This design was run with modified .lib files in place of the original ASAP7 PDK's. Gate delays, capacitances and power were changed (see the excerpt below), so these are not the results of the original ASAP7. The PDK's .lef, .gds and wire RC files are unchanged.

**src/rtl/seq_1101_tx.sv**
```systemverilog
// Serial frame transmitter: 4-bit preamble, DATA_W payload bits MSB first, optional
// even-parity bit (enabled by defining PARITY_EN), then one low STOP bit with a done pulse.
//
//   state | meaning
//   IDLE  | line low, ready for start
//   PRE   | shifting out the 4 preamble bits
//   DATA  | shifting out the captured payload, MSB first
//   PAR   | even parity of the payload (PARITY_EN builds only)
//   STOP  | line low for one cycle, done asserted
module seq_1101_tx #(
    parameter int unsigned DATA_W   = 8,
    parameter logic [3:0]  PREAMBLE = 4'b1101
) (
    input  logic              clk,
    input  logic              reset,
    input  logic              start,
    input  logic [DATA_W-1:0] data_in,
    output logic              ready,
    output logic              seq_out,
    output logic              busy,
    output logic              done,
    output logic [2:0]        crnt_state,
    output logic [2:0]        nxt_state
);

    localparam int unsigned CNT_W = $clog2(DATA_W + 1);
    localparam logic [CNT_W-1:0] LAST_BIT = CNT_W'(DATA_W - 1);

    localparam logic [2:0] S_IDLE = 3'b000;
    localparam logic [2:0] S_PRE  = 3'b001;
    localparam logic [2:0] S_DATA = 3'b010;
`ifdef PARITY_EN
    localparam logic [2:0] S_PAR  = 3'b011;
`endif
    localparam logic [2:0] S_STOP = 3'b100;

    logic [2:0]        r_state;
    logic [DATA_W-1:0] r_shift;
    logic [CNT_W-1:0]  r_bit_cnt;
    logic [1:0]        r_pre_cnt;
    logic              r_seq_out;
    logic              r_done;
`ifdef PARITY_EN
    logic              r_parity;
`endif

    logic [2:0]        w_nxt_state;
    logic [DATA_W-1:0] w_nxt_shift;
    logic [1:0]        w_nxt_pre_cnt;
    logic              w_nxt_seq_out;
    logic              w_accept;

    assign w_accept = (r_state == S_IDLE) && start;

    // Reset folded in so the debug next-state always predicts the following state.
    always_comb begin
        w_nxt_state = S_IDLE;
        if (!reset) begin
            case (r_state)
                S_IDLE:  w_nxt_state = start ? S_PRE : S_IDLE;
                S_PRE:   w_nxt_state = (r_pre_cnt == 2'd3) ? S_DATA : S_PRE;
`ifdef PARITY_EN
                S_DATA:  w_nxt_state = (r_bit_cnt == LAST_BIT) ? S_PAR : S_DATA;
                S_PAR:   w_nxt_state = S_STOP;
`else
                S_DATA:  w_nxt_state = (r_bit_cnt == LAST_BIT) ? S_STOP : S_DATA;
`endif
                S_STOP:  w_nxt_state = S_IDLE;
                default: w_nxt_state = S_IDLE;
            endcase
        end
    end

    always_comb begin
        w_nxt_shift = r_shift;
        if (w_accept) begin
            w_nxt_shift = data_in;
        end else if (r_state == S_DATA) begin
            w_nxt_shift = r_shift << 1;
        end
    end

    assign w_nxt_pre_cnt = (r_state == S_PRE) ? r_pre_cnt + 2'd1 : 2'd0;

    // The line is registered, so it is computed from where the FSM is headed.
    always_comb begin
        w_nxt_seq_out = 1'b0;
        case (w_nxt_state)
            S_PRE:   w_nxt_seq_out = PREAMBLE[2'd3 - w_nxt_pre_cnt];
            S_DATA:  w_nxt_seq_out = w_nxt_shift[DATA_W-1];
`ifdef PARITY_EN
            S_PAR:   w_nxt_seq_out = r_parity;
`endif
            default: w_nxt_seq_out = 1'b0;
        endcase
    end

    always_ff @(posedge clk) begin
        if (reset) begin
            r_state   <= S_IDLE;
            r_shift   <= '0;
            r_bit_cnt <= '0;
            r_pre_cnt <= 2'd0;
            r_seq_out <= 1'b0;
            r_done    <= 1'b0;
        end else begin
            r_state   <= w_nxt_state;
            r_shift   <= w_nxt_shift;
            r_pre_cnt <= w_nxt_pre_cnt;
            r_seq_out <= w_nxt_seq_out;
            r_done    <= (w_nxt_state == S_STOP);
            if (w_accept) begin
                r_bit_cnt <= '0;
            end else if (r_state == S_DATA) begin
                r_bit_cnt <= r_bit_cnt + CNT_W'(1);
            end
        end
    end

`ifdef PARITY_EN
    always_ff @(posedge clk) begin
        if (reset) begin
            r_parity <= 1'b0;
        end else if (w_accept) begin
            r_parity <= ^data_in;
        end
    end
`endif

    assign ready      = (r_state == S_IDLE);
    assign busy       = ~ready;
    assign seq_out    = r_seq_out;
    assign done       = r_done;
    assign crnt_state = r_state;
    assign nxt_state  = w_nxt_state;

endmodule
```
**config.mk**
```make
export PLATFORM = asap7
export DESIGN_NAME = seq_1101_tx
export DESIGN_NICKNAME = d
export VERILOG_FILES = /design/src/rtl/seq_1101_tx.sv
export SDC_FILE = /design/constraint.sdc
export NUM_CORES = 1
export LEC_CHECK = 0
export BC_NLDM_LIB_FILES = /design/modified/asap7sc7p5t_AO_RVT_FF_nldm_211120.lib /design/modified/asap7sc7p5t_INVBUF_RVT_FF_nldm_220122.lib /design/modified/asap7sc7p5t_OA_RVT_FF_nldm_211120.lib /design/modified/asap7sc7p5t_SIMPLE_RVT_FF_nldm_211120.lib /design/modified/asap7sc7p5t_SEQ_RVT_FF_nldm_220123.lib
export BUFFER_PORTS_ARGS = -buffer_cell BUFx2_ASAP7_75t_R
export CAP_MARGIN = 20
export CORE_MARGIN = 3
export CORE_UTILIZATION = 54
export CORNER = BC
export DETAILED_ROUTE_END_ITERATION = 6
export GPL_ROUTABILITY_DRIVEN = 0
export GPL_TIMING_DRIVEN = 0
export PLACE_DENSITY = 0.77
export SETUP_SLACK_MARGIN = 20.0
export SYNTH_ARGS = -nofsm -noshare
export SYNTH_HDL_FRONTEND = slang
export SYNTH_SLANG_ARGS = --single-unit
```
**constraint.sdc**
```tcl
# times in ps, capacitances in fF
create_clock -name clk -period 145 [get_ports clk]
set_input_delay 29 -clock clk [delete_from_list [all_inputs] [get_ports clk]]
set_output_delay 29 -clock clk [all_outputs]
set_load 1 [all_outputs]
```
**asap7_excerpts/config.mk**
```make
# Some lines of asap7/config.mk
# A value set with ?= is a default, which the design's own settings replace.
export DONT_USE_CELLS          = *x1p*_ASAP7* *xp*_ASAP7*
export DONT_USE_CELLS          += SDF* ICG*
export MIN_ROUTING_LAYER       ?= M2
export MIN_CLK_ROUTING_LAYER   ?= M4
export MAX_ROUTING_LAYER       ?= M7
```
**asap7_excerpts/tech.lef**
```lef
# Some lines of asap7/lef/asap7_tech_1x_201209.lef
LAYER M2
  TYPE ROUTING ;
  DIRECTION HORIZONTAL ;
  WIDTH 0.018 ;
  PITCH 0.045 0.036 ;
END M2
LAYER M3
  TYPE ROUTING ;
  DIRECTION VERTICAL ;
  PITCH 0.036 ;
  WIDTH 0.018 ;
END M3
LAYER M4
  TYPE ROUTING ;
  DIRECTION HORIZONTAL ;
  PITCH 0.048 ;
  WIDTH 0.024 ;
END M4
LAYER M5
  TYPE ROUTING ;
  DIRECTION VERTICAL ;
  PITCH 0.048 ;
  WIDTH 0.024 ;
END M5
LAYER M6
  TYPE ROUTING ;
  DIRECTION HORIZONTAL ;
  PITCH 0.064 ;
  WIDTH 0.032 ;
END M6
LAYER M7
  TYPE ROUTING ;
  DIRECTION VERTICAL ;
  PITCH 0.064 ;
  WIDTH 0.032 ;
  TYPE ROUTING ;
  DIRECTION VERTICAL ;
END M7
# Some lines of asap7/lef/asap7sc7p5t_28_R_1x_220121a.lef
SITE asap7sc7p5t
  CLASS CORE ;
  SIZE 0.054 BY 0.270 ;
END asap7sc7p5t
```
**asap7_excerpts/setRC.tcl**
```tcl
# Some lines of asap7/setRC.tcl
# Resistance in kohm and capacitance in fF, per um of wire. Final timing uses extracted values instead.
set_layer_rc -layer M2 -resistance 4.62311E-02 -capacitance 1.84542E-01
set_layer_rc -layer M3 -resistance 3.63251E-02 -capacitance 1.53955E-01
set_layer_rc -layer M4 -resistance 2.03083E-02 -capacitance 1.89434E-01
set_layer_rc -layer M5 -resistance 1.93005E-02 -capacitance 1.71593E-01
set_layer_rc -layer M6 -resistance 1.18619E-02 -capacitance 1.76146E-01
set_layer_rc -layer M7 -resistance 1.25311E-02 -capacitance 1.47030E-01
set_wire_rc -signal -resistance 3.23151E-02 -capacitance 1.73323E-01
set_wire_rc -clock -resistance 5.13971E-02 -capacitance 1.44549E-01
```
**asap7_excerpts/modified/cells.lib**
```liberty
/* modified .lib: these are not the original PDK's values */
/* An excerpt, not the whole library; the values are the modified ones that the flow read. Cells:
   for some kinds of gate, the type with the most instances after synthesis of run 1. Some cells of
   the worst setup path after layout of run 1 are included. Delay tables are given for some arcs of
   that path, cut to the rows and columns near its slews and loads. Where several tables fit an
   arc's edges, the slowest sets its delay; tables that set no delay on this path are left out.
   Further tables are examples, with their first few index points only. Units and nominal
   conditions, the same in each file, are given once. Everything else is left out. */
/* /design/modified/asap7sc7p5t_AO_RVT_FF_nldm_211120.lib (modified) */
library (asap7sc7p5t_AO_RVT_FF_nldm_211120) {
  delay_model : table_lookup;
  capacitive_load_unit (1,ff);
  leakage_power_unit : "1pW";
  time_unit : "1ps";
  voltage_unit : "1V";
  nom_voltage : 0.77;
  lu_table_template (delay_template_7x7_x1) {
    variable_1 : input_net_transition;
    variable_2 : total_output_net_capacitance;
  }
  power_lut_template (power_template_7x7_x1) {
    variable_1 : input_transition_time;
    variable_2 : total_output_net_capacitance;
  }
  cell (AO32x1_ASAP7_75t_R) {
    area : 0.11664;
    pin (Y) {
      direction : output;
      function : "(A1 * A2 * A3) + (B1 * B2)";
      timing () {
        related_pin : "A2";
        timing_sense : positive_unate;
        timing_type : combinational;
        when : "(A1 * A3 * B1 * !B2)";
        cell_fall (delay_template_7x7_x1) {
          index_1 ("5, 10, 20");
          index_2 ("2.88, 5.76");
          values ( \
            "24.6234, 31.222", \
            "25.6942, 32.3213", \
            "27.7742, 34.4009" \
          );
        }
      }
    }
    pin (A1) {
      direction : input;
      capacitance : 0.57817;
    }
    pin (A2) {
      direction : input;
      capacitance : 0.488526;
    }
    pin (A3) {
      direction : input;
      capacitance : 0.538146;
    }
    pin (B1) {
      direction : input;
      capacitance : 0.505345;
    }
    pin (B2) {
      direction : input;
      capacitance : 0.460813;
    }
  }
  cell (AOI22x1_ASAP7_75t_R) {
    area : 0.1458;
    leakage_power () {
      value : 117.795;
    }
    pin (Y) {
      direction : output;
      function : "(!A1 * !B1) + (!A1 * !B2) + (!A2 * !B1) + (!A2 * !B2)";
      internal_power () {
        related_pin : "B2";
        when : "(!A1 * !A2 * B1)";
        rise_power (power_template_7x7_x1) {
          index_1 ("5, 10");
          index_2 ("0.72, 1.44, 2.88");
          values ( \
            "0.454532, 0.460306, 0.466086", \
            "0.445413, 0.451352, 0.457991" \
          );
        }
      }
    }
    pin (A1) {
      direction : input;
      capacitance : 1.24687;
    }
    pin (A2) {
      direction : input;
      capacitance : 1.38836;
    }
    pin (B1) {
      direction : input;
      capacitance : 1.14732;
    }
    pin (B2) {
      direction : input;
      capacitance : 1.2985;
    }
  }
}
/* /design/modified/asap7sc7p5t_INVBUF_RVT_FF_nldm_220122.lib (modified) */
library (asap7sc7p5t_INVBUF_RVT_FF_nldm_211120) {
  lu_table_template (delay_template_7x7_x1) {
    variable_1 : input_net_transition;
    variable_2 : total_output_net_capacitance;
  }
  cell (BUFx3_ASAP7_75t_R) {
    area : 0.08748;
    pin (Y) {
      direction : output;
      function : "A";
      timing () {
        related_pin : "A";
        timing_sense : positive_unate;
        timing_type : combinational;
        cell_fall (delay_template_7x7_x1) {
          index_1 ("5, 10, 20");
          index_2 ("1.44, 2.88");
          values ( \
            "10.4708, 11.8557", \
            "11.8587, 13.2447", \
            "14.5112, 15.8939" \
          );
        }
      }
    }
    pin (A) {
      direction : input;
      capacitance : 0.936243;
    }
  }
  cell (BUFx6f_ASAP7_75t_R) {
    area : 0.1458;
    leakage_power () {
      value : 313.116;
    }
    pin (Y) {
      direction : output;
      function : "A";
      timing () {
        related_pin : "A";
        timing_sense : positive_unate;
        timing_type : combinational;
        cell_fall (delay_template_7x7_x1) {
          index_1 ("20, 40");
          index_2 ("2.88, 5.76, 11.52");
          values ( \
            "14.1389, 15.5528, 17.8837", \
            "17.935, 19.4274, 21.8664" \
          );
        }
      }
    }
    pin (A) {
      direction : input;
      capacitance : 1.79977;
    }
  }
  cell (INVx1_ASAP7_75t_R) {
    area : 0.04374;
    leakage_power () {
      value : 25.7668;
    }
    pin (Y) {
      direction : output;
      function : "!A";
      timing () {
        related_pin : "A";
        timing_sense : negative_unate;
        timing_type : combinational;
        cell_rise (delay_template_7x7_x1) {
          index_1 ("5, 10");
          index_2 ("0.72, 1.44, 2.88");
          values ( \
            "3.75808, 5.18704, 7.98518", \
            "4.82754, 6.40386, 9.18939" \
          );
        }
      }
    }
    pin (A) {
      direction : input;
      capacitance : 0.704227;
    }
  }
}
/* /design/modified/asap7sc7p5t_OA_RVT_FF_nldm_211120.lib (modified) */
library (asap7sc7p5t_OA_RVT_FF_nldm_211120) {
  lu_table_template (delay_template_7x7_x1) {
    variable_1 : input_net_transition;
    variable_2 : total_output_net_capacitance;
  }
  cell (OA21x2_ASAP7_75t_R) {
    area : 0.10206;
    leakage_power () {
      value : 162.198;
    }
    pin (Y) {
      direction : output;
      function : "(A1 * B) + (A2 * B)";
      timing () {
        related_pin : "A1";
        timing_sense : positive_unate;
        timing_type : combinational;
        cell_rise (delay_template_7x7_x1) {
          index_1 ("5, 10, 20");
          index_2 ("1.44, 2.88, 5.76");
          values ( \
            "9.31026, 10.8166, 13.397", \
            "10.1802, 11.687, 14.2653", \
            "11.8481, 13.3394, 15.9124" \
          );
        }
      }
    }
    pin (A1) {
      direction : input;
      capacitance : 0.618357;
    }
    pin (A2) {
      direction : input;
      capacitance : 0.64849;
    }
    pin (B) {
      direction : input;
      capacitance : 0.636321;
    }
  }
}
/* /design/modified/asap7sc7p5t_SIMPLE_RVT_FF_nldm_211120.lib (modified) */
library (asap7sc7p5t_SIMPLE_RVT_FF_nldm_250407) {
  lu_table_template (delay_template_7x7) {
    variable_1 : input_net_transition;
    variable_2 : total_output_net_capacitance;
  }
  power_lut_template (power_template_7x7) {
    variable_1 : input_transition_time;
    variable_2 : total_output_net_capacitance;
  }
  cell (AND2x2_ASAP7_75t_R) {
    area : 0.08748;
    pin (Y) {
      direction : output;
      function : "(A * B)";
      timing () {
        related_pin : "A";
        timing_sense : positive_unate;
        timing_type : combinational;
        cell_fall (delay_template_7x7) {
          index_1 ("10, 20, 40");
          index_2 ("1.44, 2.88, 5.76");
          values ( \
            "14.511, 16.4966, 19.8756", \
            "17.4378, 19.4243, 22.807", \
            "22.0718, 24.146, 27.6023" \
          );
        }
      }
    }
    pin (A) {
      direction : input;
      capacitance : 0.559872;
    }
    pin (B) {
      direction : input;
      capacitance : 0.571241;
    }
  }
  cell (AND3x1_ASAP7_75t_R) {
    area : 0.08748;
    cell_leakage_power : 52.8755;
    leakage_power () {
      value : 52.8755;
    }
    pin (Y) {
      direction : output;
      function : "(A * B * C)";
      internal_power () {
        related_pin : "C";
        rise_power (power_template_7x7) {
          index_1 ("5, 10");
          index_2 ("0.72, 1.44, 2.88");
          values ( \
            "0.300564, 0.308726, 0.318576", \
            "0.291701, 0.299775, 0.309656" \
          );
        }
      }
    }
    pin (A) {
      direction : input;
      capacitance : 0.646789;
    }
    pin (B) {
      direction : input;
      capacitance : 0.606323;
    }
    pin (C) {
      direction : input;
      capacitance : 0.638963;
    }
  }
  cell (AND3x4_ASAP7_75t_R) {
    area : 0.20412;
    pin (Y) {
      direction : output;
      function : "(A * B * C)";
      timing () {
        related_pin : "A";
        timing_sense : positive_unate;
        timing_type : combinational;
        cell_fall (delay_template_7x7) {
          index_1 ("5, 10, 20");
          index_2 ("2.88, 5.76");
          values ( \
            "14.968, 17.143", \
            "16.4295, 18.588", \
            "19.357, 21.512" \
          );
        }
      }
    }
    pin (A) {
      direction : input;
      capacitance : 1.07441;
    }
    pin (B) {
      direction : input;
      capacitance : 1.0303;
    }
    pin (C) {
      direction : input;
      capacitance : 1.06543;
    }
  }
  cell (NAND2x1_ASAP7_75t_R) {
    area : 0.08748;
    cell_leakage_power : 100.041;
    leakage_power () {
      value : 100.041;
    }
    pin (Y) {
      direction : output;
      function : "(!A) + (!B)";
      timing () {
        related_pin : "A";
        timing_sense : negative_unate;
        timing_type : combinational;
        cell_rise (delay_template_7x7) {
          index_1 ("5, 10, 20");
          index_2 ("0.72, 1.44, 2.88");
          values ( \
            "4.18767, 5.26889, 7.37062", \
            "5.07275, 6.16043, 8.27647", \
            "6.63892, 7.93309, 10.1326" \
          );
        }
      }
    }
    pin (A) {
      direction : input;
      capacitance : 1.43504;
    }
    pin (B) {
      direction : input;
      capacitance : 1.43713;
    }
  }
  cell (NOR2x1_ASAP7_75t_R) {
    area : 0.08748;
    cell_leakage_power : 68.8093;
    leakage_power () {
      value : 68.8093;
    }
    pin (Y) {
      direction : output;
      function : "(!A * !B)";
      timing () {
        related_pin : "A";
        timing_sense : negative_unate;
        timing_type : combinational;
        cell_rise (delay_template_7x7) {
          index_1 ("5, 10, 20");
          index_2 ("0.72, 1.44, 2.88");
          values ( \
            "5.35426, 6.84497, 9.76061", \
            "6.316, 7.85429, 10.7845", \
            "7.55503, 9.38909, 12.645" \
          );
        }
      }
    }
    pin (A) {
      direction : input;
      capacitance : 1.39448;
    }
    pin (B) {
      direction : input;
      capacitance : 1.41336;
    }
  }
  cell (OR3x1_ASAP7_75t_R) {
    area : 0.08748;
    cell_leakage_power : 81.5435;
    leakage_power () {
      value : 81.5435;
    }
    pin (Y) {
      direction : output;
      function : "(A) + (B) + (C)";
      timing () {
        related_pin : "A";
        timing_sense : positive_unate;
        timing_type : combinational;
        cell_rise (delay_template_7x7) {
          index_1 ("5, 10, 20");
          index_2 ("0.72, 1.44, 2.88");
          values ( \
            "7.08973, 8.56693, 11.3357", \
            "8.08846, 9.56753, 12.3416", \
            "9.45266, 10.953, 13.7651" \
          );
        }
      }
    }
    pin (A) {
      direction : input;
      capacitance : 0.797508;
    }
    pin (B) {
      direction : input;
      capacitance : 0.748088;
    }
    pin (C) {
      direction : input;
      capacitance : 0.788447;
    }
  }
  cell (XNOR2x2_ASAP7_75t_R) {
    area : 0.16038;
    cell_leakage_power : 202.218;
    leakage_power () {
      value : 202.218;
    }
    pin (Y) {
      direction : output;
      function : "(A * B) + (!A * !B)";
      timing () {
        related_pin : "A";
        timing_sense : non_unate;
        timing_type : combinational;
        cell_rise (delay_template_7x7) {
          index_1 ("5, 10, 20");
          index_2 ("1.44, 2.88, 5.76");
          values ( \
            "13.4779, 14.9518, 17.5978", \
            "14.229, 15.7063, 18.3496", \
            "15.5434, 17.0188, 19.669" \
          );
        }
      }
    }
    pin (A) {
      direction : input;
      capacitance : 1.03895;
    }
    pin (B) {
      direction : input;
      capacitance : 0.973766;
    }
  }
}
/* /design/modified/asap7sc7p5t_SEQ_RVT_FF_nldm_220123.lib (modified) */
library (asap7sc7p5t_SEQ_RVT_FF_nldm_220123) {
  lu_table_template (delay_template_7x7) {
    variable_1 : input_net_transition;
    variable_2 : total_output_net_capacitance;
  }
  power_lut_template (passive_power_template_7x1) {
    variable_1 : input_transition_time;
  }
  cell (DFFHQNx1_ASAP7_75t_R) {
    area : 0.2916;
    leakage_power () {
      value : 111.517;
    }
    pin (QN) {
      direction : output;
      function : "IQN";
      timing () {
        related_pin : "CLK";
        timing_sense : non_unate;
        timing_type : rising_edge;
        cell_fall (delay_template_7x7) {
          index_1 ("20, 40");
          index_2 ("2.88, 5.76, 11.52");
          values ( \
            "33.4376, 39.9068, 50.7058", \
            "36.2991, 42.7681, 53.5596" \
          );
        }
      }
    }
    pin (CLK) {
      direction : input;
      capacitance : 0.584651;
      internal_power () {
        when : "(!D * !QN)";
        fall_power (passive_power_template_7x1) {
          index_1 ("5, 10, 20");
          values ( \
            "0.481759, 0.47787, 0.474409" \
          );
        }
      }
    }
    pin (D) {
      direction : input;
      capacitance : 0.695912;
    }
    ff (IQN,IQNN) {
      clocked_on : "CLK";
      next_state : "!D";
    }
  }
}
```
(results with the modified .lib)
== After elaboration in Yosys (flattened, before gate mapping) ==
Cells that the tools add are included.

* Word-level logic and storage cells: 34
* Register bits: 19
* Input bits: 11
* Output and inout bits: 10

* Bitwise logic cells: 1
* $lt $le $gt $ge: 1
* Reduce and logical (&&, ||, !) cells: 4
* Eq/ne operators: 7
* Add/subtract/negate cells: 3
* Mux-type cells: 11

{| class="wikitable"
|+ Operators by type and width
! operator !! count
|-
| two-way mux 8 bit || 2
|-
| one-hot mux 3 bit (3 select lines) || 1
|-
| equality test 3 x 1 -> 1 bit (second input constant) || 2
|-
| equality test 3 x 2 -> 1 bit (second input constant) || 2
|-
| two-way mux 3 bit || 2
|-
| adder 4 x 1 -> 4 bit (second input constant) || 1
|-
| equality test 4 x 3 -> 1 bit (second input constant) || 1
|-
| two-way mux 2 bit || 2
|-
| equality test 3 bit (second input constant) || 1
|-
| logical NOT 3 bit || 1
|-
| < comparator 2 x 3 -> 1 bit (second input constant) || 1
|-
| adder 2 x 1 -> 2 bit (second input constant) || 1
|-
| binary-select mux 1 bit (select 2 bit) || 1
|-
| equality test 2 bit (second input constant) || 1
|-
| two-way mux 1 bit || 2
|-
| one-hot mux 1 bit (2 select lines) || 1
|-
| nonzero test 2 bit || 1
|-
| OR reduction 2 bit || 1
|-
| subtractor 2 bit (first input constant) || 1
|-
| logical AND 1 bit || 1
|-
| inverter 1 bit || 1
|}

== Logic depth before layout (Yosys ltp) ==
Gate-level depths: netlist of run 1.

* Word-level depth: 6
* Depth in mapped cells: 6
* Mapped depth without buffers: 4

== Least setup slack after synthesis of run 1 ==
OpenSTA, ideal clock, no wires.

* Path kind: register to output
* Start point: register r_state[1], in the netlist crnt_state[1]
* End point: output port nxt_state[1]
* Slack: 9.1 ps
* Data required time: 116.0 ps
* Arrival: 106.9 ps
* Buffers on the path: 0
* Cell stages (with the launch flop): 5
* Path through: DFFHQNx1 INVx1 AND3x1 AO32x1 AND2x2

* Cells in the longest elaborated chain, start to end: 3
* Elaborated cells between the ends (all ways): 5
* Classes of those cells: eq/ne: 2; mux: 2; reduce/logical: 1

{| class="wikitable"
|+ RTL lines
! what !! line !! source
|-
| start: declaration || 37 || <nowiki>logic [2:0] r_state;</nowiki>
|-
| start signal: assignment || 107 || <nowiki>r_state <= w_nxt_state;</nowiki>
|-
| equality test 3 x 2 -> 1 bit, or another cell as far along || 59 || <nowiki>case (r_state)</nowiki>
|-
| one-hot mux 3 bit (3 select lines) * || 59 ||
|-
| two-way mux 3 bit * || 58 || <nowiki>if (!reset) begin</nowiki>
|-
| end: declaration || 23 || <nowiki>output logic [2:0] nxt_state</nowiki>
|}

Mark *: on every way between the ends. The rest lies on a longest branch, timed or not.

== Worst setup path after layout of run 1 ==
Ends and elaborated chain as after synthesis.

== Use of the excerpt's cells after synthesis of run 1 ==
{| class="wikitable"
|+ Cells by type
! cell type !! count !! area (sq um)
|-
| DFFHQNx1 || 18 || 5.249
|-
| INVx1 || 18 || 0.787
|-
| AND3x1 || 10 || 0.875
|-
| OR3x1 || 7 || 0.612
|-
| AOI22x1 || 6 || 0.875
|-
| OA21x2 || 6 || 0.612
|-
| AND2x2 || 6 || 0.525
|-
| BUFx6f || 3 || 0.437
|-
| NAND2x1 || 3 || 0.262
|-
| XNOR2x2 || 1 || 0.160
|-
| AO32x1 || 1 || 0.117
|-
| BUFx3 || 1 || 0.087
|-
| NOR2x1 || 1 || 0.087
|-
| other types (10) || 20 || 2.449
|-
| total || 101 || 13.137
|}

== Worst setup path after layout of run 1, arc by arc ==
Extracted parasitics: loads include the wires, and delays are computed at the effective capacitance, not at the whole load.

* Path kind: register to output
* Clock arrival at the launching flip-flop: 30.4 ps

{| class="wikitable"
|+ Arc by arc
! cell type !! timing arc !! edge in and out !! wire delay to the input (ps) !! slew at the input (ps) !! load (fF) !! cell delay (ps) !! arrival at the output (ps)
|-
| DFFHQNx1 || CLK -> QN || rise -> fall || 0.0 || 22.0 || 3.33 || 34.6 || 65.0
|-
| BUFx6f || A -> Y || fall -> fall || 0.2 || 20.1 || 5.01 || 15.0 || 80.2
|-
| AND3x4 || A -> Y || fall -> fall || 0.7 || 7.6 || 1.61 || 14.8 || 95.7
|-
| AO32x1 || A2 -> Y || fall -> fall || 0.1 || 6.3 || 2.94 || 24.8 || 120.6
|-
| AND2x2 || A -> Y || fall -> fall || 0.5 || 18.3 || 1.01 || 16.3 || 137.4
|-
| BUFx3 || A -> Y || fall -> fall || 0.1 || 5.6 || 1.23 || 10.4 || 147.9
|}

* Arrival: 148.1 ps
* Data required time: 116.0 ps
* Slack: -32.1 ps

(results with the modified .lib)
==> results of run 1 <==
## through the flow
stage | cell area (um^2) | setup TNS, ps | utilization [%] | cells | power, uW
floorplan | 13.3 | 0 | - | 101 | 187
global placement | 15.6 | -10.9 | 70.1 | 154 | 200
detailed placement | 15.6 | -11.7 | 70.1 | 154 | 200
CTS | 17.7 | -107 | 79.5 | 168 | 313
global route | 18.6 | -158 | 83.3 | 175 | 330
finish | 18.6 | -127 | 83.3 | 175 | 319
## flip-flops by register name (all words and copies together), names as in the netlist
signal	cells
r_bit_cnt	4
crnt_state	3
seq_out	1
r_shift	8
r_pre_cnt	2
## routing by layer
metal  up-vias  wire (um)  part of all wire, %  global-route usage [%]
M1         421          -                    -                       -
M2         556         98                   31                    4.95
M3          75        150                   48                    5.85
M4          17         39                   12                    1.87
M5           0         25                  8.0                    2.22
M6           0          0                    0                       0
M7           -          0                    0                       0
## worst max-delay path, stage by stage, from the launching register on
cell and delay (ps):
DFFHQNx1 35, BUFx6f 15, AND3x4 15, AO32x1 25, AND2x2 16, BUFx3 10
## how the worst min path moves through the flow
stage / to / slack (ps)
after floorplan: r_shift[1] / 32
after global placement: r_shift[5] / 33
after detailed placement: r_shift[1] / 33
after CTS: r_shift[4] / 10
after global routing: r_shift[4] / 8
final: r_shift[3] / 10
## area by class of cell
class | instances | area (um^2)
fill | 95 | 3.72
timing repair buffer | 36 | 3.44
buffer | 7 | 0.933
tap | 34 | 0.991
multi-input combinational | 58 | 6.71
inverter | 18 | 0.846
clock buffer | 4 | 0.394
sequential | 18 | 5.28
## power by group
part	leakage [uW]	switching, uW	internal (uW)
clock network	0.000339	69.1	36.1
logic	0.0105	42.0	36.5
registers	0.00224	6.14	129
## cells in the final DEF (no fill, tap or decap), types with 2 or more instances in the layout
master and n:
INVx1 15, DFFHQNx1 16, NAND2x1 3, DFFHQNx2 2, AND3x4 2, AND2x2 5, AOI21x1 6, AO31x2 2
BUFx2 17, INVx2 2, OA21x2 6, AND4x1 2, BUFx6f 8, BUFx12f 2, AOI22x1 6, OR4x1 2
OR3x1 7, BUFx3 19, AND3x1 8
## kinds of logic after synthesis
| family | after synthesis |
|---|---|
| and+or+nand+nor | 32 |
| buffers and inverters | 25 |
| DFF | 18 |
| AOI/OAI and AO/OA | 24 |
| xor gates and xnor gates | 2 |
## repair_timing
item                                    4_1_cts  5_1_grt
setup buffers                                 9        7
gates cloned                                  1        0
pin swaps                                     9        7
resized for setup                            26        5
endpoints found under the setup margin       15       19
## cell usage after synthesis, drive strengths merged
master and number:
OA21 6, BUF 7, OR4 2, AO31 2, OR5 1, INV 18, DFFHQN 18, OR3 7
AND3 10, AND2 6, XOR2 1, AOI21 6, OAI21 1, OAI22 1, NAND2 3, AOI22 6
OA211 1, AND4 2, AO32 1, XNOR2 1, NOR2 1
==> results by group, run 1 <==
Outcome
  – Run status: complete, but fails checks
  – Violations in the final reports: setup timing

Floorplanning
  – Num ports: 21
  – Row cnt: 17
  – Die W: 10.9 um
  – Area of the core: 22.3 um^2
  – Die Area: 120 um^2
  – Die Ht: 10.9 um
  – Initial Util: 58.9%

Setup path
  – Crit path to: nxt_state[1]
  – Reg2reg end: seq_out
  – Reg2Reg Depth: 8
  – Reg2Reg Setup Slack: -0.8 ps
  – Critical Path Fanout Max: 5
  – CP arrival: 148 ps
  – Setup Crit Path Kind: reg -> out
  – Critical Path End Type: output pin
  – CP Data Required Time: 116 ps
  – R2r startpoint: crnt_state[1]
  – Worst setup startpoint: crnt_state[1]
  – Worst Setup Start Kind: flip-flop

Pwr
  – Power Density: 17200 nW/um^2
  – Peak supply drop: 6.96 mV
  – Pleak: 0.0131 uW

Finish
  – Net count reported at finish: 153
  – N_diodes: 0
  – Layout cell share with drive strength beyond 1: 51.1%
  – Layout area overhead: 41.5%

Logic synthesis
  – Post-synthesis compound-gate area fraction: 24.0%
  – Seq/Total Area, Yosys: 40.0%
  – Top cell type by total area after synthesis: DFFHQNx1
  – Syn. warnings: 1
  – FF+latch count, synth: 18
  – Syn nets: 112
  – Library cells used by synthesis: 23
  – Mapped Area: 13.1 um^2
  – Adder-cell area share of the yosys netlist: 0%
  – Synthesized area per cell: 0.130 um^2
  – Simple-Gate Fraction of Synth Area: 22.0%
  – Share of the synthesized area in the top cell type: 40.0%
  – Synth area leaders: DFFHQNx1 (40%), AND3x1 (6.7%), AOI22x1 (6.7%)
  – Post-synthesis xor/xnor area fraction: 2.44%
  – Cells after synthesis: 101
  – Main combinational cell family by area after synthesis: compound AO/OA/AOI/OAI gates

Placed design
  – DP HPWL: 210 um
  – Port Buffer Count: 19
  – Dpl ws: -4.46 ps

Routing
  – Vias: 1069
  – Iter 0 DRT Violations: 17
  – Drt pass-1 iters: 3
  – Via/cell ratio: 6.11
  – Antenna Nets Post-Route: 0
  – DRC: 0
  – Overall routed net length: 314 um
  – DR WL/cell: 1.79 um

STA
  – WHS: 10.1 ps
  – Rel. slew slack: 88.9%
  – Crit share post-route: 122%
  – Worst setup margin: -32.1 ps
  – RSZ-0062 raised after global routing: true
  – Final Hold Viols: 0
  – Worst slew pin tran: 35.4 ps
  – Final setup fails: 7
  – Clock Skew: 2.16 ps
  – Minimum clock period: 177 ps
  – Fmax: 5.65 GHz
  – Max-slew violations: 0

Clock tree
  – Htree depth: 1
  – TritonCTS clock tree: built
  – Post-CTS Hold Buffers: 0
  – Clk slew on worst S/H paths: 23 ps
  – Clock root buffer: BUFx2
  – Skew-Pair Late Insertion Delay: 31 ps
  – Max Buffers Root-to-Sink: 2
  – CTS Buf Count: 3
  – CTS Sinks: 18

Min path
  – Hold Startpoint: data_in[3]
  – Worst Hold Class: in -> reg
  – Hold path depth: 3

Global routing
  – Vias in the first global route: 995
  – Grt ovf: 0
  – Largest net degree at the start of global routing: 11
  – First-pass GRT wire length: 456 um
  – Total Routing Usage GR: 3.02%

Run
  – Max_cap viols: 0
No activity file was read; power rests on OpenSTA's default activity.
==> run 2, diff against run 1 <==
--- a/config.mk
+++ b/config.mk
@@ -7,7 +7,7 @@
 export LEC_CHECK = 0
 export BC_NLDM_LIB_FILES = /design/modified/asap7sc7p5t_AO_RVT_FF_nldm_211120.lib /design/modified/asap7sc7p5t_INVBUF_RVT_FF_nldm_220122.lib /design/modified/asap7sc7p5t_OA_RVT_FF_nldm_211120.lib /design/modified/asap7sc7p5t_SIMPLE_RVT_FF_nldm_211120.lib /design/modified/asap7sc7p5t_SEQ_RVT_FF_nldm_220123.lib
 export BUFFER_PORTS_ARGS = -buffer_cell BUFx2_ASAP7_75t_R
-export CAP_MARGIN = 20
+export CAP_MARGIN = 30
 export CORE_MARGIN = 3
 export CORE_UTILIZATION = 54
 export CORNER = BC
==> constraint.sdc (replaced) <==
# times in ps, capacitances in fF
create_clock -name clk -period 145 [get_ports clk]
set_input_delay 29 -clock clk [delete_from_list [all_inputs] [get_ports clk]]
set_output_delay 29 -clock clk [all_outputs]
set_load 2 [all_outputs]
(results with the modified .lib)
==> results by group, run 2 (same netlist as run 1, synthesis figures left out) <==
Finish
  – Util after Layout: 82.5% (-0.78 points)
  – Layout area overhead: 40.2%
  – Non-Filler Instances: 175 (unchanged)
  – Most frequent cells in the layout: BUFx2 (17), BUFx3 (17), INVx1 (16), DFFHQNx1 (16), BUFx6f (11)
  – Layout cell share with drive strength beyond 1: 50.4% (-0.71 points)
  – Final instance area: 18.4 um^2 (-0.94%)
  – Net count reported at finish: 153 (unchanged)
  – # fillers: 98 (+3.2%)
  – N_diodes: 0 (unchanged)
  – Max reg flops: 8 (unchanged)
  – Top reg by flops: r_shift

STA
  – Worst slew pin tran: 36.3 ps (+0.943 ps)
  – Rel. slew slack: 88.7% (-0.29 points)
  – Final Hold Viols: 0 (unchanged)
  – Worst setup margin: -31.2 ps (+0.868 ps)
  – Minimum clock period: 176 ps (-0.868 ps)
  – Final setup fails: 11 (+4)
  – Max-slew violations: 0 (unchanged)
  – Fmax: 5.68 GHz (+0.49%)
  – Crit share post-route: 122% (-0.60 points)
  – Clock Skew: 3.57 ps (+1.41 ps)
  – RSZ-0062 raised after global routing: true

Setup path
  – Most used cell, CP: BUFx6f
  – Critical Path End Type: output pin
  – Largest stage delay on the critical path: 35 ps (about the same)
  – Setup Crit Path Kind: reg -> out
  – Worst path slowest cell: DFFHQNx1
  – CP Cell Sequence: BUFx6f -> AND4x1 -> BUFx6f -> BUFx12f -> OA21x2 -> BUFx6f
  – Worst Setup Start Kind: flip-flop
  – Critical Path Fanout Max: 5 (unchanged)
  – CP arrival: 147 ps (about the same)
  – Top delay family on crit path: buffers and inverters
  – Worst path bufs/invs: 4 (+2)
  – CP Data Required Time: 116 ps (about the same)

Min path
  – Worst Hold Class: in -> reg

Pwr
  – Peak supply drop: 7.54 mV (+8.2%)
  – Pleak: 0.0129 uW (-0.96%)
  – Internal Pwr Total: 182 uW (-9.7%)
  – NetSw: 115 uW (-1.6%)
  – Combinational power share: 25.9% (+1.3 points)
  – Seq pwr share: 45.5% (+3.1 points)
  – Switch share: 38.8% (+2.0 points)
  – Power Density: 16100 nW/um^2 (-5.9%)
  – Clock network fraction of total power: 28.6% (-4.4 points)

Floorplanning
  – Die Area: 120 um^2 (unchanged)
  – Row cnt: 17 (unchanged)
  – Area of the core: 22.3 um^2 (unchanged)
  – Die W: 10.9 um (unchanged)
  – Die Ht: 10.9 um (unchanged)
  – Initial Util: 58.9% (unchanged)
  – Num ports: 21 (unchanged)

Clock tree
  – TritonCTS clock tree: built
  – CTS Sinks: 18 (unchanged)
  – Clock root buffer: BUFx2
  – CTS Buf Count: 3 (unchanged)
  – Max Buffers Root-to-Sink: 2 (unchanged)
  – Clk slew on worst S/H paths: 23 ps (about the same)
  – Htree depth: 1 (unchanged)
  – Skew-Pair Late Insertion Delay: 31 ps (about the same)
  – Post-CTS Hold Buffers: 0 (unchanged)

Global routing
  – First-pass GRT wire length: 456 um (unchanged)
  – Grt ovf: 0 (unchanged)
  – Vias in the first global route: 963 (-3.2%)
  – Largest net degree at the start of global routing: 11 (unchanged)
  – Total Routing Usage GR: 2.95% (-0.073 points)

Routing
  – Overall routed net length: 313 um (-0.32%)
  – DR WL/cell: 1.79 um (-0.32%)
  – Iter 0 DRT Violations: 5 (-12)
  – Antenna Nets Post-Route: 0 (unchanged)
  – Drt pass-1 iters: 2 (-1)
  – DRC: 0 (unchanged)
  – Via/cell ratio: 5.90 (-3.5%)
  – Vias: 1032 (-3.5%)

Placed design
  – Dpl ws: -4.82 ps (-0.357 ps)
  – DP HPWL: 210 um (+0.19%)
  – Dpl cells: 154 (unchanged)
  – Port Buffer Count: 19 (unchanged)
  – Placed inst area: 15.8 um^2 (+1.0%)

Outcome
  – Run status: complete, but fails checks
  – Violations in the final reports: setup timing

Run
  – Max_cap viols: 0 (unchanged)
## run 2: per-layer routing
layer / track usage (%) / routed length (um)
M7: 0 / 0
M6: 0 / 0
M5: 1.39 / 17
M4: 2.04 / 36
M3: 5.65 / 158
M2: 5.38 / 101
## run 2: area by class of cell
cell class	count	area (um^2)	share of cell area, %
Timing Repair Buffer	36	3.38	18.4
Clock buffer	3	0.219	1.19
Inverter	18	0.860	4.67
Buffer	7	0.991	5.38
Sequential cell	18	5.28	28.7
Clock inverter	1	0.0437	0.238
Multi-Input combinational cell	58	6.65	36.1
Tap cell	34	0.991	5.38
## run 2: final timing paths
| path | startpoint | end | slack [ps] | depth (start not counted) |
|---|---|---|---|---|
| worst max-delay path | crnt_state[1] | nxt_state[0] | -31 | 6 |
| worst min-delay path | data_in[5] | r_shift[5] | 10 | 3 |
| worst max register to register | crnt_state[1] | r_shift[0] | -5 | 8 |
| worst min register to register | r_shift[4] | r_shift[4] | 34 | 2 |
## run 2: per-stage QoR
stage	TNS [ps]	power, uW	hold WS (ps)
finish	-104	297	10.3
CTS	-89.5	289	11.1
global route	-148	306	10.1
detailed placement	-10.5	203	33.3
global placement	-9.68	202	33.1
floorplan	0	190	32.4
## run 2: what timing repair did
item / in CTS / in global routing
cloned: 0 / 2
gates resized for setup: 21 / 9
pin swaps: 3 / 7
setup endpoints to repair: 14 / 22
setup buffers: 8 / 7
## run 2: worst register-to-register path, stage delays in order (launching register included)
cell	delay, ps
DFFHQNx1	35
BUFx6f	14
AND4x1	23
BUFx6f	14
BUFx12f	10
BUFx3	12
BUFx6f	12
AND2x2	13
OA21x2	9
## run 2: power groups by stage
| stage | Combinational [uW] | Clock, uW | Sequential [uW] |
|---|---|---|---|
| 5_1_grt | 80.6 | 89.9 | 136 |
| 3_5_place_dp | 62.7 | 0 | 140 |
| 2_1_floorplan | 50.0 | 0 | 140 |
| 3_3_place_gp | 62.1 | 0 | 140 |
| 6_report | 77.0 | 85.0 | 135 |
| 4_1_cts | 69.4 | 84.2 | 135 |
==> run 3, diff against run 2 <==
--- a/config.mk
+++ b/config.mk
@@ -13,7 +13,6 @@
 export CORNER = BC
 export DETAILED_ROUTE_END_ITERATION = 6
 export GPL_ROUTABILITY_DRIVEN = 0
-export GPL_TIMING_DRIVEN = 0
 export PLACE_DENSITY = 0.77
 export SETUP_SLACK_MARGIN = 20.0
 export SYNTH_ARGS = -nofsm -noshare
==> constraint.sdc (replaced) <==
# times in ps, capacitances in fF
create_clock -name clk -period 175 [get_ports clk]
set_input_delay 35 -clock clk [delete_from_list [all_inputs] [get_ports clk]]
set_output_delay 35 -clock clk [all_outputs]
set_load 2 [all_outputs]
(results with the modified .lib)
==> results by group, run 3 (same netlist as run 1, synthesis figures left out) <==
Outcome
  – Run status: complete, no violations

Floorplanning
  – Initial Util: 58.9% (unchanged)
  – Die Ht: 10.9 um (unchanged)
  – Num ports: 21 (unchanged)
  – Row cnt: 17 (unchanged)
  – Die Area: 120 um^2 (unchanged)
  – Area of the core: 22.3 um^2 (unchanged)
  – Die W: 10.9 um (unchanged)

Global routing
  – Total Routing Usage GR: 2.77% (-0.18 points)
  – First-pass GRT wire length: 436 um (-4.4%)
  – Grt ovf: 0 (unchanged)
  – Largest net degree at the start of global routing: 14 (+3)
  – Vias in the first global route: 966 (+0.31%)

Pwr
  – Peak supply drop: 7.95 mV (+5.5%)
  – Pleak: 0.0107 uW (-17%)
  – Power Density: 14900 nW/um^2 (-7.7%)
  – Total Power: 251 uW (-15%)

STA
  – Crit share post-route: 99.9%
  – Setup TNS: 0 ps (+104 ps)
  – Worst slew pin tran: 43.8 ps (+7.46 ps)
  – Max-slew violations: 0 (unchanged)
  – Fmax: 5.72 GHz
  – Clock Skew: 2.84 ps (-0.724 ps)
  – Final Hold Viols: 0 (unchanged)
  – Rel. slew slack: 86.3% (-2.3 points)
  – Minimum clock period: 175 ps
  – Final setup fails: 0 (-11)
  – RSZ-0062 raised after global routing: true
  – WHS: 17.5 ps (+7.17 ps)

Routing
  – Vias: 972 (-5.8%)
  – Via/cell ratio: 5.82 (-1.3%)
  – DRC: 0 (unchanged)
  – Overall routed net length: 278 um (-11%)
  – Drt pass-1 iters: 3 (+1)
  – Iter 0 DRT Violations: 22 (+17)
  – Antenna Nets Post-Route: 0 (unchanged)
  – DR WL/cell: 1.66 um (-6.9%)

Setup path
  – CP Data Required Time: 140 ps (+24 ps)
  – Setup Crit Path Kind: reg -> out
  – CP arrival: 140 ps (-7 ps)
  – Largest stage delay on the critical path: 38 ps (+3 ps)
  – Worst path slowest cell: DFFHQNx2
  – CP Cell Sequence: OR4x1 -> AO32x1 -> AND2x2 -> BUFx3
  – Critical Path End Type: output pin
  – Reg2Reg Setup Slack: 36 ps (+41 ps)
  – Critical Path Fanout Max: 5 (unchanged)
  – Worst Setup Start Kind: flip-flop

Finish
  – Layout cell share with drive strength beyond 1: 46.6% (-3.7 points)
  – Most frequent cells in the layout: BUFx3 (19), BUFx2 (18), INVx1 (16)
  – Top reg by flops: r_shift
  – Util after Layout: 75.6% (-6.9 points)
  – Max reg flops: 8 (unchanged)
  – Net count reported at finish: 145 (-5.2%)
  – Most common cell after layout, fill and taps aside: BUFx3
  – N_diodes: 0 (unchanged)
  – Layout area overhead: 28.4%

Placed design
  – DP HPWL: 210 um (about the same)
  – Port Buffer Count: 20 (+1)

Clock tree
  – Clock root buffer: BUFx2
  – Htree depth: 1 (unchanged)
  – CTS Sinks: 18 (unchanged)
  – Clk slew on worst S/H paths: 22 ps (about the same)
  – Post-CTS Hold Buffers: 0 (unchanged)
  – Max Buffers Root-to-Sink: 2 (unchanged)
  – Skew-Pair Late Insertion Delay: 31 ps (about the same)
  – TritonCTS clock tree: built
  – CTS Buf Count: 3 (unchanged)

Run
  – Max_cap viols: 0 (unchanged)

Min path
  – Worst Hold Class: in -> reg
-- run 3: cell count changes in the layout (fill, tap and decap cells not counted), sizes merged --
cell and delta:
INV -1, BUF -7
-- run 3: cell type report --
| class | instances | area [um^2] |
|---|---|---|
| multi-input cells | 58 | 6.47 |
| clock buffers | 4 | 0.394 |
| fillers | 109 | 5.44 |
| well taps | 34 | 0.991 |
| repair buffers | 35 | 2.90 |
| inverters | 18 | 0.816 |
| flip-flops and latches | 18 | 5.29 |
-- run 3: report_power, final --
group | internal, uW | switching (uW) | leakage (uW)
Combinational | 22.7 | 31.5 | 0.00812
Sequential | 107 | 4.65 | 0.00227
Clock | 29.9 | 55.6 | 0.000339
-- run 3: metal layers --
metal | global-route usage [%] | wire length (um) | vias up
M5 | 1.49 | 17 | 0
M1 | - | - | 405
M3 | 5.03 | 130 | 55
M2 | 4.68 | 91 | 493
M4 | 2.53 | 39 | 19
M6 | 0 | 0 | 0
M7 | 0 | 0 | -
-- run 3: worst max-delay path: cells and delay by family, from the launching register on --
kind,cells,cell delay [ps]
flops,1,38
simple gates,2,35
compound gates,1,24
buf+inv,1,12
-- run 3: what timing repair did --
item	CTS	global route
pin swaps	3	1
resized for setup	11	2
setup buffers	7	3
endpoints found under the setup margin	4	5
-- run 3: through the flow --
step	cells	setup WS (ps)	area, um^2
after floorplan	101	28.7	13.1
after global placement	153	22.8	15.3
after detailed placement	153	20.4	15.3
after CTS	164	0.211	16.6
after global routing	167	-4.93	16.9
final	167	0.147	16.9
-- run 3: final timing paths --
check | from | depth (start not counted) | endpoint
min | data_in[1] | 3 | r_shift[1]
max | r_bit_cnt[0] | 4 | nxt_state[1]
min reg2reg | r_shift[4] | 2 | r_shift[4]
max reg2reg | crnt_state[1] | 6 | seq_out
